### config.mk
export PLATFORM = asap7
export DESIGN_NAME = neuron_mac_flat
export DESIGN_NICKNAME = d
export VERILOG_FILES = /design/src/rtl/neuron_mac_if.sv /design/src/rtl/neuron_mac.sv /design/src/flat_wrapper.sv
export SDC_FILE = /design/constraint.sdc
export NUM_CORES = 1
export LEC_CHECK = 0
export ABC_AREA = 1
export BUFFER_PORTS_ARGS = -buffer_cell BUFx3_ASAP7_75t_R
export CAP_MARGIN = 20
export CORE_MARGIN = 1.5
export CORE_UTILIZATION = 30
export CORNER = BC
export DETAILED_ROUTE_END_ITERATION = 10
export MAX_ROUTING_LAYER = M5
export PLACE_DENSITY = 0.48
export SYNTH_ARGS = -nofsm -noshare
export SYNTH_HDL_FRONTEND = slang
export SYNTH_SLANG_ARGS = --single-unit
### constraint.sdc
# times in ps, capacitances in fF
create_clock -name clk -period 1450 [get_ports clk]
set_input_delay 145 -clock clk [delete_from_list [all_inputs] [get_ports clk]]
set_output_delay 145 -clock clk [all_outputs]
set_load 1 [all_outputs]
### src/rtl/neuron_mac_if.sv
// Stream bundle for neuron_mac: (x, w, bias) beat input and saturated 8-bit result output.
interface neuron_mac_if;
   logic       in_valid;
   logic       in_ready;
   logic [7:0] x;
   logic [7:0] w;
   logic [7:0] bias;
   logic       out_valid;
   logic       out_ready;
   logic [7:0] out_data;
   logic       out_sat;

   modport master (
      output in_valid, x, w, bias, out_ready,
      input  in_ready, out_valid, out_data, out_sat
   );

   modport slave (
      input  in_valid, x, w, bias, out_ready,
      output in_ready, out_valid, out_data, out_sat
   );
endinterface

### src/rtl/neuron_mac.sv
// Serial multiply-accumulate of N_INPUTS (x, w) beats, plus bias, saturated to 8 bits.
//
// state  | meaning
// IDLE   | waiting for the first beat; first beat loads acc and samples bias
// ACC    | accumulating the remaining beats
// BIAS   | one cycle: add bias, saturate, register the result
// OUT    | result held on the output until out_ready
module neuron_mac #(
   parameter int N_INPUTS = 4,
   parameter int ACC_W    = 20
) (
   input  logic         clk,
   input  logic         rst_n,
   neuron_mac_if.slave  bus,
   output logic         busy
);

   typedef enum logic [1:0] {
      S_IDLE,
      S_ACC,
      S_BIAS,
      S_OUT
   } state_t;

   localparam logic [7:0] LAST_CNT = 8'(N_INPUTS - 1);

   state_t             state;
   state_t             state_nxt;
   logic [ACC_W-1:0]   acc;
   logic [ACC_W-1:0]   total;
   logic [15:0]        prod;
   logic [7:0]         bias_q;
   logic [7:0]         cnt;
   logic               in_rdy;
   logic               beat;
   logic               out_valid_q;
   logic [7:0]         out_data_q;
   logic               out_sat_q;

   // in_ready depends on state and reset only, never on in_valid
   assign in_rdy = rst_n && ((state == S_IDLE) || (state == S_ACC));
   assign beat   = bus.in_valid && in_rdy;
   assign prod   = {8'd0, bus.x} * {8'd0, bus.w};
   assign total  = acc + ACC_W'(bias_q);

   assign bus.in_ready  = in_rdy;
   assign bus.out_valid = out_valid_q;
   assign bus.out_data  = out_data_q;
   assign bus.out_sat   = out_sat_q;
   assign busy          = (state != S_IDLE);

   always_ff @(posedge clk or negedge rst_n) begin
      if (!rst_n) begin
         state <= S_IDLE;
      end else begin
         state <= state_nxt;
      end
   end

   always_comb begin
      state_nxt = state;
      case (state)
         S_IDLE: begin
            if (beat) begin
               state_nxt = (N_INPUTS == 1) ? S_BIAS : S_ACC;
            end
         end
         S_ACC: begin
            if (beat && (cnt == LAST_CNT)) begin
               state_nxt = S_BIAS;
            end
         end
         S_BIAS: begin
            state_nxt = S_OUT;
         end
         S_OUT: begin
            if (bus.out_ready) begin
               state_nxt = S_IDLE;
            end
         end
         default: begin
            state_nxt = S_IDLE;
         end
      endcase
   end

   always_ff @(posedge clk or negedge rst_n) begin
      if (!rst_n) begin
         acc         <= '0;
         cnt         <= '0;
         bias_q      <= '0;
         out_valid_q <= 1'b0;
         out_data_q  <= '0;
         out_sat_q   <= 1'b0;
      end else begin
         case (state)
            S_IDLE: begin
               if (beat) begin
                  acc    <= ACC_W'(prod);
                  bias_q <= bus.bias;
                  cnt    <= 8'd1;
               end
            end
            S_ACC: begin
               if (beat) begin
                  acc <= acc + ACC_W'(prod);
                  cnt <= cnt + 8'd1;
               end
            end
            S_BIAS: begin
               out_data_q  <= (total > ACC_W'(255)) ? 8'hFF : total[7:0];
               out_sat_q   <= (total > ACC_W'(255));
               out_valid_q <= 1'b1;
            end
            S_OUT: begin
               if (bus.out_ready) begin
                  out_valid_q <= 1'b0;
                  acc         <= '0;
                  cnt         <= '0;
               end
            end
            default: begin
            end
         endcase
      end
   end

endmodule
### src/flat_wrapper.sv
// flat-port wrapper written by rule: the top's interface ports become plain ports
module neuron_mac_flat 
#(
   parameter int N_INPUTS = 4,
   parameter int ACC_W    = 20
)
  (clk, rst_n, busy, bus_in_valid, bus_x, bus_w, bus_bias, bus_out_ready, bus_in_ready, bus_out_valid, bus_out_data, bus_out_sat);
  neuron_mac_if bus_i ();
  input  logic clk;
  input  logic rst_n;
  output logic busy;
  input wire logic [$bits(bus_i.in_valid)-1:0] bus_in_valid;
  input wire logic [$bits(bus_i.x)-1:0] bus_x;
  input wire logic [$bits(bus_i.w)-1:0] bus_w;
  input wire logic [$bits(bus_i.bias)-1:0] bus_bias;
  input wire logic [$bits(bus_i.out_ready)-1:0] bus_out_ready;
  output wire logic [$bits(bus_i.in_ready)-1:0] bus_in_ready;
  output wire logic [$bits(bus_i.out_valid)-1:0] bus_out_valid;
  output wire logic [$bits(bus_i.out_data)-1:0] bus_out_data;
  output wire logic [$bits(bus_i.out_sat)-1:0] bus_out_sat;
  assign bus_i.in_valid = bus_in_valid;
  assign bus_i.x = bus_x;
  assign bus_i.w = bus_w;
  assign bus_i.bias = bus_bias;
  assign bus_i.out_ready = bus_out_ready;
  assign bus_in_ready = bus_i.in_ready;
  assign bus_out_valid = bus_i.out_valid;
  assign bus_out_data = bus_i.out_data;
  assign bus_out_sat = bus_i.out_sat;
  neuron_mac #(.N_INPUTS(N_INPUTS), .ACC_W(ACC_W)) u_core (.clk(clk), .rst_n(rst_n), .bus(bus_i), .busy(busy));
endmodule
==> results by stage, run 1 <==
Status:
- The flow ran to the end, and the final reports show no timing, DRC or antenna violations.

Pwr:
- The analysis attributes to cell leakage a power of ~57 nW.
- The post-route total power is 0.626 mW.
- Power spread over the standard cell area amounts to about 6600 nW/µm².
- The worst-case vdd ir drop is 0.00136 V.

Setup path:
- For the worst setup path, the data arrival time is 697 ps.
- The path type of the worst setup path is in -> reg.
- The critical path ends at u_core.acc[16]$_DFFE_PN0P_.
- The critical path starts at bus_x[1].
- The number of cell instances on the worst register-to-register path is 19.
- The required arrival time at the worst endpoint is 1479 ps.
- Of all nets on the critical path, the largest fanout is 8.
- The worst setup path is launched from an input pin.
- In this run the register-to-register setup slack is 995 ps.
- The kind of end point of the critical path is a flip-flop.
- The worst register-to-register path begins at u_core.acc[0]$_DFFE_PN0P_.
- In this run the critical register-to-register path is captured at u_core.bus.out_data[5]$_DFFE_PN0P_.

Clocking:
- The TritonCTS buffer count is 5.
- In this run the deepest clock path goes through 2 buffers.
- CTS saw 48 sinks.
- The quantity of hold-fixing buffers added after cts is 0.
- The cell chosen for the clock root is BUFx4_ASAP7_75t_R.
- CTS built an H-tree with a depth of 2.
- The number of resized instances in the post-cts repair step is 0.
- The clock-pin transition on the worst setup and hold timing paths is between 20 and 25 ps.
- TritonCTS built the clock tree.
- The post-CTS setup-driven buffer insertion count is 0.
- The clock latency on the worst-skew pair is 44 ps.

Global route:
- Entering global routing, the biggest net connects just over 50 pins.
- The first-pass GRT wire length is 2650 µm.
- After global routing the overflow that remains totals 0.
- The number of global-route vias before repair is 5,405.
- Across every metal layer, demand over resource in global routing totals about 6.3%.

STA:
- The final-report max-slew violation count is 0.
- The count of endpoints failing hold in the final timing report is 0.
- The clock period minus worst slack is 667 ps.
- The fmax is 1500 MHz.
- The share of the clock period used by the worst path after layout is approximately 46%.
- The worst pin sits at a relative slew slack of 55.9%.
- Setup repair after global routing left no endpoint under its margin.
- Clock skew on the completed layout was measured at 3.16 ps.
- Setup violations remaining at the end of the flow were counted as 0.
- The slew at the pin closest to its max-slew limit is 141 ps.
- Setup total negative slack on the finished layout was measured at 0 ps.

Flow run:
- Across the run, the number of max-cap violations was 0.

Layout:
- The number of diodes is 0.
- Counting the fill cells in the layout gives 1,430.
- The area added between synthesis and finish is 8.87%.
- In the final design database the tool counted approximately 870 nets.
- After the flow finishes, the layout carries non-filler instances totaling approximately 900.
- Once layout is done, the placed cells without fillers occupy 94.4 µm².
- The post-route netlist has 27.3% of its cells at a drive strength greater than 1.
- Cells fill 33.3% of the core in the end.

Place:
- The final HPWL from detailed placement is around 1300 µm.
- Routability-driven placement finished with a final weighted congestion of 0.568.
- Input and output buffers added on the ports amount to 39.
- The post-placement cell count is ~920.
- In this run the cell area measured after placement is 93.8 µm².

Routing:
- The final wirelength is around 1600 µm.
- The number of remaining DRC errors is 0.
- The final route contains approximately 5,600 vias.
- In the routed layout, each cell is associated on average with a via count of 6.07.
- The detailed router finished its first iteration with 99 violations.
- The count of nets left with antenna violations once routing finished came out at 0.
- The first detailed-routing pass ran for 4 iterations.
- Dividing the detail-routed wire length by the instance count gives roughly 1.7 µm.

Die:
- Once the floorplan was initialized, standard cells occupied between 30 and 40% of the core.
- In this run the standard cell core region covers 284 µm².
- The initialized floorplan defines 62 standard-cell rows.
- The die is 20.0 µm tall.
- Pin placement for this block handled 40 I/O pins.
- The floorplan step defined a die boundary enclosing 400 µm².
- In this run the horizontal extent of the chip is 20.0 µm.

Logic synthesis:
- Summing the areas of all compound-gate instances in the mapped netlist gives 22.0% of the synthesized area.
- In this run, synthesis produced a sequential element count of 48.
- The per-instance average area after synthesis is 0.119 µm².
- After synthesis the cells add up to ~87 µm².
- In the synthesized netlist, the number of instances is 730.
- The sequential element share of the synthesized area is 21.0%.
- The adder and majority cell fraction of the synthesized area is approximately 11%.
- Summing the areas of all and, or, nand and nor instances in the mapped netlist gives 28.1% of the synthesized area.
- The number of library cell types mapped by synthesis is 36.
- In the synthesized netlist the async set-or-reset flop fraction comes to 100%.
- The number of warnings reported in the yosys synthesis log is 1.
- The most instantiated flip-flop cell in the synthesis netlist is DFFASRHQNx1_ASAP7_75t_R.
- After Yosys synthesis, XOR and XNOR cells account for 9.11% of the synthesized area.
- The dominant combinational cell family by area after synthesis is simple AND/OR/NAND/NOR gates.

Hold path:
- The min-delay analysis places its worst path in the category reg -> reg.
==> cell usage after synthesis (3+ instances only) <==
master	instances	share of area, %
AOI22x1_ASAP7_75t_R	8	1.3
BUFx6f_ASAP7_75t_R	4	0.67
OA21x2_ASAP7_75t_R	27	3.2
NAND2x2_ASAP7_75t_R	6	1.0
AND5x1_ASAP7_75t_R	3	0.40
NAND2x1_ASAP7_75t_R	74	7.5
AO221x1_ASAP7_75t_R	5	0.84
BUFx2_ASAP7_75t_R	20	1.7
XOR2x1_ASAP7_75t_R	3	0.61
AOI21x1_ASAP7_75t_R	48	6.5
AND2x2_ASAP7_75t_R	72	7.3
AO22x1_ASAP7_75t_R	4	0.61
AO21x1_ASAP7_75t_R	30	3.0
INVx2_ASAP7_75t_R	4	0.27
NAND3x1_ASAP7_75t_R	5	0.92
MAJx2_ASAP7_75t_R	3	0.45
AND4x1_ASAP7_75t_R	4	0.47
XNOR2x2_ASAP7_75t_R	8	1.5
XOR2x2_ASAP7_75t_R	38	7.0
NOR2x1_ASAP7_75t_R	73	7.4
OAI21x1_ASAP7_75t_R	37	5.0
AO32x1_ASAP7_75t_R	4	0.54
AND3x1_ASAP7_75t_R	14	1.4
DFFASRHQNx1_ASAP7_75t_R	48	21
OR2x2_ASAP7_75t_R	8	0.81
FAx1_ASAP7_75t_R	45	11
INVx1_ASAP7_75t_R	122	6.2
==> layer usage <==
| layer | track usage, % | wire length [µm] | part of all wire [%] | up-vias |
|---|---|---|---|---|
| M4 | 0.595 | 54 | 3.5 | 19 |
| M7 | - | 0 | 0 | - |
| M1 | - | - | - | 2279 |
| M5 | 0.838 | 24 | 1.5 | 0 |
| M2 | 12.5 | 732 | 47 | 3188 |
| M6 | - | 0 | 0 | 0 |
| M3 | 9.52 | 742 | 48 | 115 |
==> worst min path at each step <==
stage                                       startpoint                            endpoint  slack [ps]  depth (start not counted)
floorplan           u_core.bus.out_data[6]$_DFFE_PN0P_  u_core.bus.out_data[6]$_DFFE_PN0P_          38                          1
CTS                 u_core.bus.out_data[7]$_DFFE_PN0P_  u_core.bus.out_data[7]$_DFFE_PN0P_          40                          1
global placement    u_core.bus.out_data[6]$_DFFE_PN0P_  u_core.bus.out_data[6]$_DFFE_PN0P_          40                          1
detailed placement  u_core.bus.out_data[7]$_DFFE_PN0P_  u_core.bus.out_data[7]$_DFFE_PN0P_          40                          1
global route        u_core.bus.out_data[7]$_DFFE_PN0P_  u_core.bus.out_data[7]$_DFFE_PN0P_          42                          1
finish              u_core.bus.out_data[6]$_DFFE_PN0P_  u_core.bus.out_data[6]$_DFFE_PN0P_          40                          1
==> state kept, by name, summed over array words and instances, names as in the netlist <==
name	count
u_core.acc	20
u_core.bias_q	8
u_core.bus.out_data	8
u_core.bus.out_sat	1
u_core.bus.out_valid	1
u_core.cnt	8
u_core.state	2
==> cell usage in the layout, fill, tap and decap left out, drive strengths merged <==
cell / instances
NAND3: 5
NOR3: 2
BUF: 44
OR2: 8
AO21: 30
NAND2: 80
AOI21: 48
AND4: 4
OA21: 27
TIEHI: 48
DFFASRHQN: 48
AOI211: 1
OR3: 1
AND2: 73
OA22: 2
FA: 45
AO22: 4
INV: 128
MAJ: 3
OAI21: 37
AND3: 14
XNOR2: 8
OA211: 1
AO32: 4
XOR2: 41
OAI22: 2
NOR2: 75
AO221: 5
AOI22: 8
AND5: 3
==> kinds of logic after synthesis <==
family          after synthesis
simple gates                265
compound gates              169
buf+inv                     150
xor+xnor                     49
fa+ha+maj                    48
flops                        48
other cells                   1
==> metrics by stage <==
stage	hold slack, ps	setup slack, ps
2_1_floorplan	38.3	765
3_3_place_gp	39.9	740
3_5_place_dp	40.1	737
4_1_cts	40.4	784
5_1_grt	42.0	760
6_report	39.9	783
==> power breakdown <==
part | switching, mW | internal, mW | leakage (nW)
combinational | 0.265 | 0.220 | 50.6
sequential | 0.0337 | 0.0815 | 5.59
clock | 0.0166 | 0.00909 | 0.478
==> layout make-up <==
cell class / instances / area (µm²) / area share, %
Tie cell: 48 / 2.10 / 2.22
Tap cell: 124 / 3.62 / 3.83
Inverter: 126 / 5.57 / 5.90
Clock inverter: 2 / 0.146 / 0.154
Multi-Input combinational cell: 531 / 60.9 / 64.5
Sequential cell: 48 / 18.2 / 19.3
Clock buffer: 5 / 0.510 / 0.540
Timing Repair Buffer: 39 / 3.41 / 3.61
==> critical path, stage by stage <==
cell and delay [ps]:
BUFx3_ASAP7_75t_R 15, AND2x2_ASAP7_75t_R 17, XOR2x2_ASAP7_75t_R 25, AO32x1_ASAP7_75t_R 23, FAx1_ASAP7_75t_R 31, INVx1_ASAP7_75t_R 12, FAx1_ASAP7_75t_R 30, INVx1_ASAP7_75t_R 14
FAx1_ASAP7_75t_R 76, INVx1_ASAP7_75t_R 27, FAx1_ASAP7_75t_R 61, FAx1_ASAP7_75t_R 24, INVx1_ASAP7_75t_R 18, FAx1_ASAP7_75t_R 22, NAND3x1_ASAP7_75t_R 24, AOI21x1_ASAP7_75t_R 10
NAND2x1_ASAP7_75t_R 13, AOI21x1_ASAP7_75t_R 11, NAND2x1_ASAP7_75t_R 13, AOI21x1_ASAP7_75t_R 9, NAND2x1_ASAP7_75t_R 13, AOI21x1_ASAP7_75t_R 22, XOR2x1_ASAP7_75t_R 26, NOR2x2_ASAP7_75t_R 8
Power figures use the tool's default switching activity.
==> inputs of run 2 (changes only) <==
- clock period: 1450 -> 620 ps (I/O delays scaled with it)
==> results by stage, run 2 (synthesis results as in run 1) <==
Setup path:
- STA classifies the critical path endpoint as a flip-flop.
- The largest fanout on the critical path is 9.
- The path type of the worst setup path is in -> reg.
- Grouping stages by cell kind, the critical path spends the most delay in adder cells.
- The data arrival time of the critical path is 587 ps.
- The most numerous cell on the critical path is FAx1_ASAP7_75t_R.
- The slowest stage of the critical path is the FAx1_ASAP7_75t_R cell.
- The biggest cell delay along the critical path is 56 ps.
- The critical path startpoint category is an input pin.
- The critical path buffer and inverter count is 5.
- Data on the critical path is required at its endpoint by 650 ps.

STA:
- Counting I/O delays and the setup requirement, the final critical path takes 557 ps.
- Between clock sinks in the finished design, the worst skew comes to 3.46 ps.
- The share of the clock period used by the worst path after layout is approximately 90%.
- The number of setup violations in the final report is 0.
- Setup repair after global routing left no endpoint under its margin.
- The fmax is 1790 MHz.
- The slew at the pin closest to its max-slew limit is ~120 ps.
- The sum of negative setup slack is 0 ps.
- The relative max-transition margin is 61.8%.
- The count of endpoints failing hold in the final timing report is 0.
- The final-report max-slew violation count was 0.

Layout:
- The fraction of final layout cells sized beyond drive strength 1 is 27.7%.
- The number of diodes is 0.
- The final layout net count is 876.
- The utilization of the core after routing is 33.5%.
- The register bank with the most flops is u_core.acc.
- Compared with the post-synthesis result, the final layout area differs by 9.51%.
- The library cells used most frequently in the layout, excluding fill and tap cells, are 122 x INVx1_ASAP7_75t_R, 74 x NAND2x1_ASAP7_75t_R, 73 x NOR2x1_ASAP7_75t_R.
- The number of fill cells in the layout is between 1,000 and 1,500.
- The library cell used most frequently in the layout, excluding fill and tap cells, is INVx1_ASAP7_75t_R.
- The flip-flop count of the largest register after layout is 20.

Pwr:
- Across the VDD grid, the largest voltage drop is 0.00329 V.
- The leakage power total is 57.2 nW.
- Power spread over the standard cell area amounts to 15,500 nW/µm².

Global route:
- The number of global-route vias before repair is 5,416.
- The first global-routing pass estimated ~2700 µm of wire.
- The combined global-route utilization of all metal layers is under 10%.
- The overall overflow remaining after global route is 0.
- The largest net degree at the start of global routing is 51.

Status:
- The run finished with clean final reports.

Place:
- The number of input and output port buffers inserted is 39.
- The final HPWL from detailed placement is 1330 µm.
- At the end of routability-driven placement, the weighted congestion stood at about 0.56.

Clocking:
- The number of clock sinks is 48.
- After clock tree synthesis, the clock-pin slew on the worst setup and hold paths is approximately 22 ps.
- The clock passes through at most 2 buffers.
- The post-CTS setup-driven buffer insertion count is 0.
- The cell chosen for the clock root is BUFx4_ASAP7_75t_R.
- The H-tree was split into 2 levels.
- The CTS tree is built.
- The clock latency on the worst-skew pair is 45 ps.
- Buffers inserted during clock tree synthesis total 5.
- The quantity of hold-fixing buffers added after cts is 0.
- In this run, post-CTS repair resized a total of 0 instances.

Die:
- The overall die area is 400 µm².
- The top-level I/O count is 40.
- Measured along the y axis, the die boundary spans 20.0 µm.
- Row generation in the floorplan step produced 62 rows.
- The width of the die is 20.0 µm.
- For this configuration, the core starts out at a cell density of 30.6%.
- The floorplan step defined a core boundary enclosing about 280 µm².

Routing:
- The final antenna-violating net count is 0.
- In the detailed route, the total length drawn on M4 is 44 µm.
- The first detailed-routing pass took 3 iterations.
- Wires add up to 1580 µm.
- In the detailed route, the total length drawn on M3 is 761 µm.
- Dividing the detail-routed via count by the number of cells gives a little over 6.
- The wire length on M2 is 744 µm.
- The wire length per cell after detailed routing is 1.70 µm.
- The number of remaining DRC errors is 0.
- For this block, the initial DRC count from the detailed router was 141.
- The detailed router placed between 5,000 and 6,000 vias in this run.

Flow run:
- Max-cap violations in this run came to 0.

Hold path:
- In this run the worst hold path is classified as in -> reg.
## run 2: changes by cell type in the layout (fill, tap and decap cells not counted)
cell and delta:
INVx5_ASAP7_75t_R +1, BUFx8_ASAP7_75t_R +1, INVx3_ASAP7_75t_R -1, BUFx3_ASAP7_75t_R +4
## run 2: report_power, final
group	switching, mW	internal (mW)	leakage (nW)
Clock	0.0409	0.0290	0.663
Combinational	0.619	0.518	50.9
Sequential	0.0785	0.191	5.59
## run 2: final cells by class
type | instances | area (µm²) | share of cell area (%)
well taps | 124 | 3.62 | 3.81
clock inverters | 2 | 0.175 | 0.184
multi-input cells | 531 | 60.9 | 64.1
inverters | 126 | 5.57 | 5.86
clock buffers | 6 | 0.685 | 0.721
repair buffers | 43 | 3.76 | 3.96
tie cells | 48 | 2.10 | 2.21
flip-flops and latches | 48 | 18.2 | 19.2
## run 2: through the flow
stage / hold WS (ps) / power [mW] / setup slack [ps] / cell area (µm²) / std cells
2_1_floorplan: 38.3 / 1.31 / 18.0 / 88.8 / 777
3_3_place_gp: 40.1 / 1.42 / 22.0 / 94.1 / 920
3_5_place_dp: 40.0 / 1.42 / 18.0 / 94.1 / 920
4_1_cts: 26.9 / 1.49 / 65.4 / 95.0 / 928
5_1_grt: 25.3 / 1.55 / 36.9 / 95.0 / 928
6_report: 28.0 / 1.48 / 62.7 / 95.0 / 928
## run 2: routing by layer
layer	up-vias	share of wire (%)	GRT usage, %
M7	-	0	-
M6	0	0	-
M5	0	1.8	0.917
M4	20	2.8	0.575
M3	106	48	9.83
M2	3249	47	12.4
M1	2290	-	-
## run 2: worst paths after layout
kind,start,endpoint,slack [ps],depth (start not counted)
hold reg to reg,u_core.bus.out_data[1]$_DFFE_PN0P_,u_core.bus.out_data[1]$_DFFE_PN0P_,40,1
setup reg to reg,u_core.acc[0]$_DFFE_PN0P_,u_core.bus.out_data[5]$_DFFE_PN0P_,169,19
max in group asynchronous,rst_n,u_core.acc[4]$_DFFE_PN0P_,560,1
hold / removal,bus_bias[4],u_core.bias_q[4]$_DFFE_PN0P_,28,2
setup / recovery,bus_x[0],u_core.acc[16]$_DFFE_PN0P_,63,25
min in group asynchronous,rst_n,u_core.cnt[6]$_DFFE_PN0P_,32,1
==> inputs of run 3 (changes only) <==
- CORE_MARGIN: 1.5 -> 1
- PLACE_DENSITY: 0.48 -> 0.5
- clock period: 620 -> 460 ps (I/O delays scaled with it)
==> results by stage, run 3 (synthesis results as in run 1) <==
Clocking:
- The H-tree generated during clock tree synthesis spans 2 levels.
- Hold repair after CTS inserted 0 buffers.
- The number of clock sinks is 48.
- The tree is rooted in a BUFx4_ASAP7_75t_R.
- The clock latency on the worst-skew pair is 44 ps.
- The worst-case clock buffer depth is 2.
- The TritonCTS buffer count is 5.
- The CTS tree is built.
- After clock tree synthesis, the clock-pin slew on the worst setup and hold paths is 20 ps.

Global route:
- Entering global routing, the biggest net connects 50 pins.
- The overall overflow remaining after global route is 0.
- The number of global-route vias before repair is 5,964.
- Across every metal layer, demand over resource in global routing totals 7.40%.
- The first global-routing pass estimated 2770 µm of wire.

Layout:
- The filler cells instantiated in the layout total 1,467.
- The final layout net count is 1,010.
- The register with the most flip-flops in the layout has 20 of them.
- In the layout the commonest cells are 164 x BUFx3_ASAP7_75t_R, 120 x INVx1_ASAP7_75t_R, 73 x NOR2x1_ASAP7_75t_R.
- The register bank with the most flops is u_core.acc.
- Cells fill 38.3% of the core in the end.
- The fraction of final layout cells sized beyond drive strength 1 is 38.7%.
- The count of cells in the finished layout, fillers not included, comes to around 1,100.
- The multi-input logic area is 61.7 µm².
- 0 antenna diodes ended up in the layout.
- The commonest non-fill, non-tap cell in the layout is BUFx3_ASAP7_75t_R.
- From synthesis to final layout, the design area changed by 25.4%.
- The sequential cells in the finished layout cover a total of 18.2 µm².

Die:
- The floorplan step set the die width to 19.0 µm.
- The initial core utilization is between 30% and 40%.
- The standard-cell row count is 62.
- The top-level I/O count is 40.
- The vertical die dimension is between 15 and 20 µm.
- The area inside the core boundary is roughly 280 µm².
- The die covers 361 µm².

STA:
- The final critical path takes up 106% of the cycle.
- The final-report max-slew violation count came to 0.
- The clock period minus worst slack is about 490 ps.
- Final hold analysis gives a worst-case slack of 13.4 ps.
- Setup repair after global routing could not meet its margin everywhere.
- The fmax is 2060 MHz.
- The post-layout worst setup margin is -26.1 ps.
- The number of setup violations in the final report is 6.
- The count of endpoints failing hold in the final timing report is 0.
- Headroom to the max-slew limit came out at 60.7%.
- The post-route clock skew is 2.87 ps.
- For the pin with the worst max-slew slack, the measured transition is 126 ps.
- The sum of negative setup slack is -114 ps.

Setup path:
- The largest fanout on the critical path is 6.
- The most numerous cell type found on the critical path is FAx1_ASAP7_75t_R.
- The critical path buffer and inverter count is 6.
- Among all stages on the critical path, the largest delay is contributed by FAx1_ASAP7_75t_R.
- Broken down by cell family, the worst path's largest delay share belongs to adder cells.
- The required arrival time at the worst endpoint is 490 ps.
- The critical path startpoint category is an input pin.
- At the worst endpoint, the arrival time is approximately 520 ps.
- On the worst path, the slowest cell contributes a delay of about 47 ps.
- The path type of the worst setup path is in -> reg.
- The worst setup path is captured at a flip-flop.

Place:
- Detailed placement ended at an HPWL of between 1000 and 1500 µm.
- At the end of routability-driven placement, the weighted congestion stood at 0.574.
- Buffers placed on the I/O ports in this run total 39.
- In this run, placement finished with an instance count of between 1,000 and 1,500.

Routing:
- The number of remaining DRC errors is 0.
- For this block, the via count after detailed routing is 6,108.
- The final antenna-violating net count is 0.
- The via-per-instance ratio is about 5.8.
- The wire length per cell after detailed routing is 1.50 µm.
- The first TritonRoute pass finished after 4 iterations.
- The violation count after the first detailed-routing iteration is 91.
- The wire length on M2 is roughly 720 µm.
- Wire segments on M3 add up to 802 µm in the final route.
- The routed design uses 45 µm of M4 wire.
- The final wirelength is 1590 µm.

Status:
- The checks that failed: setup timing.
- The run finished, with violations left.

Flow run:
- The number of max-cap violations is 0.

Pwr:
- VDD sags by at most ~0.0055 V.
- The design draws ~2.3 mW.
- For this design the ratio of total power to cell area is approximately 21,000 nW/µm².
- For this design the static power due to leakage is 70.6 nW.

Hold path:
- The min-delay analysis places its worst path in the category in -> reg.
## run 3: final timing paths
path	startpoint	endpoint	slack, ps	cells past startpoint
max in group asynchronous	rst_n	u_core.bias_q[2]$_DFFE_PN0P_	404	2
min in group asynchronous	rst_n	u_core.cnt[6]$_DFFE_PN0P_	27	2
setup reg to reg	u_core.acc[0]$_DFFE_PN0P_	u_core.acc[16]$_DFFE_PN0P_	22	23
hold reg to reg	u_core.bus.out_data[1]$_DFFE_PN0P_	u_core.bus.out_data[1]$_DFFE_PN0P_	40	1
hold / removal	bus_bias[7]	u_core.bias_q[7]$_DFFE_PN0P_	13	2
setup / recovery	bus_w[4]	u_core.acc[16]$_DFFE_PN0P_	-26	25
## run 3: layout make-up
type,instances,area share (%)
multi-input combinational,531,56.7
sequential,48,16.7
tie,48,1.93
tap,124,3.32
inverter,126,5.15
clock inverter,1,0.0804
timing repair buffer,177,15.4
clock buffer,7,0.697
## run 3: report_power, final
group          internal (mW)  switching [mW]
clock network         0.0401          0.0524
logic                  0.971           0.914
registers              0.257          0.0967
## run 3: metrics by stage
step	instance area [µm²]	setup WS [ps]
3_3_place_gp	105	-88.0
2_1_floorplan	89.5	-98.0
3_5_place_dp	105	-92.3
6_report	109	-26.1
5_1_grt	109	-49.4
4_1_cts	108	-29.1
## run 3: routing by layer
| layer | part of all wire (%) | up-vias | global-route usage, % |
|---|---|---|---|
| M1 | - | 2560 | - |
| M6 | 0 | 0 | - |
| M2 | 45 | 3413 | 14.0 |
| M4 | 2.8 | 20 | 0.723 |
| M7 | 0 | - | - |
| M5 | 1.3 | 0 | 0.891 |
| M3 | 50 | 115 | 11.8 |
## run 3: timing repair
| item | 4_1_cts | 5_1_grt |
|---|---|---|
| endpoints found under the setup margin | 9 | 9 |
| gates resized for setup | 28 | 5 |
| pin swaps | 36 | 12 |
| setup buffers | 11 | 1 |
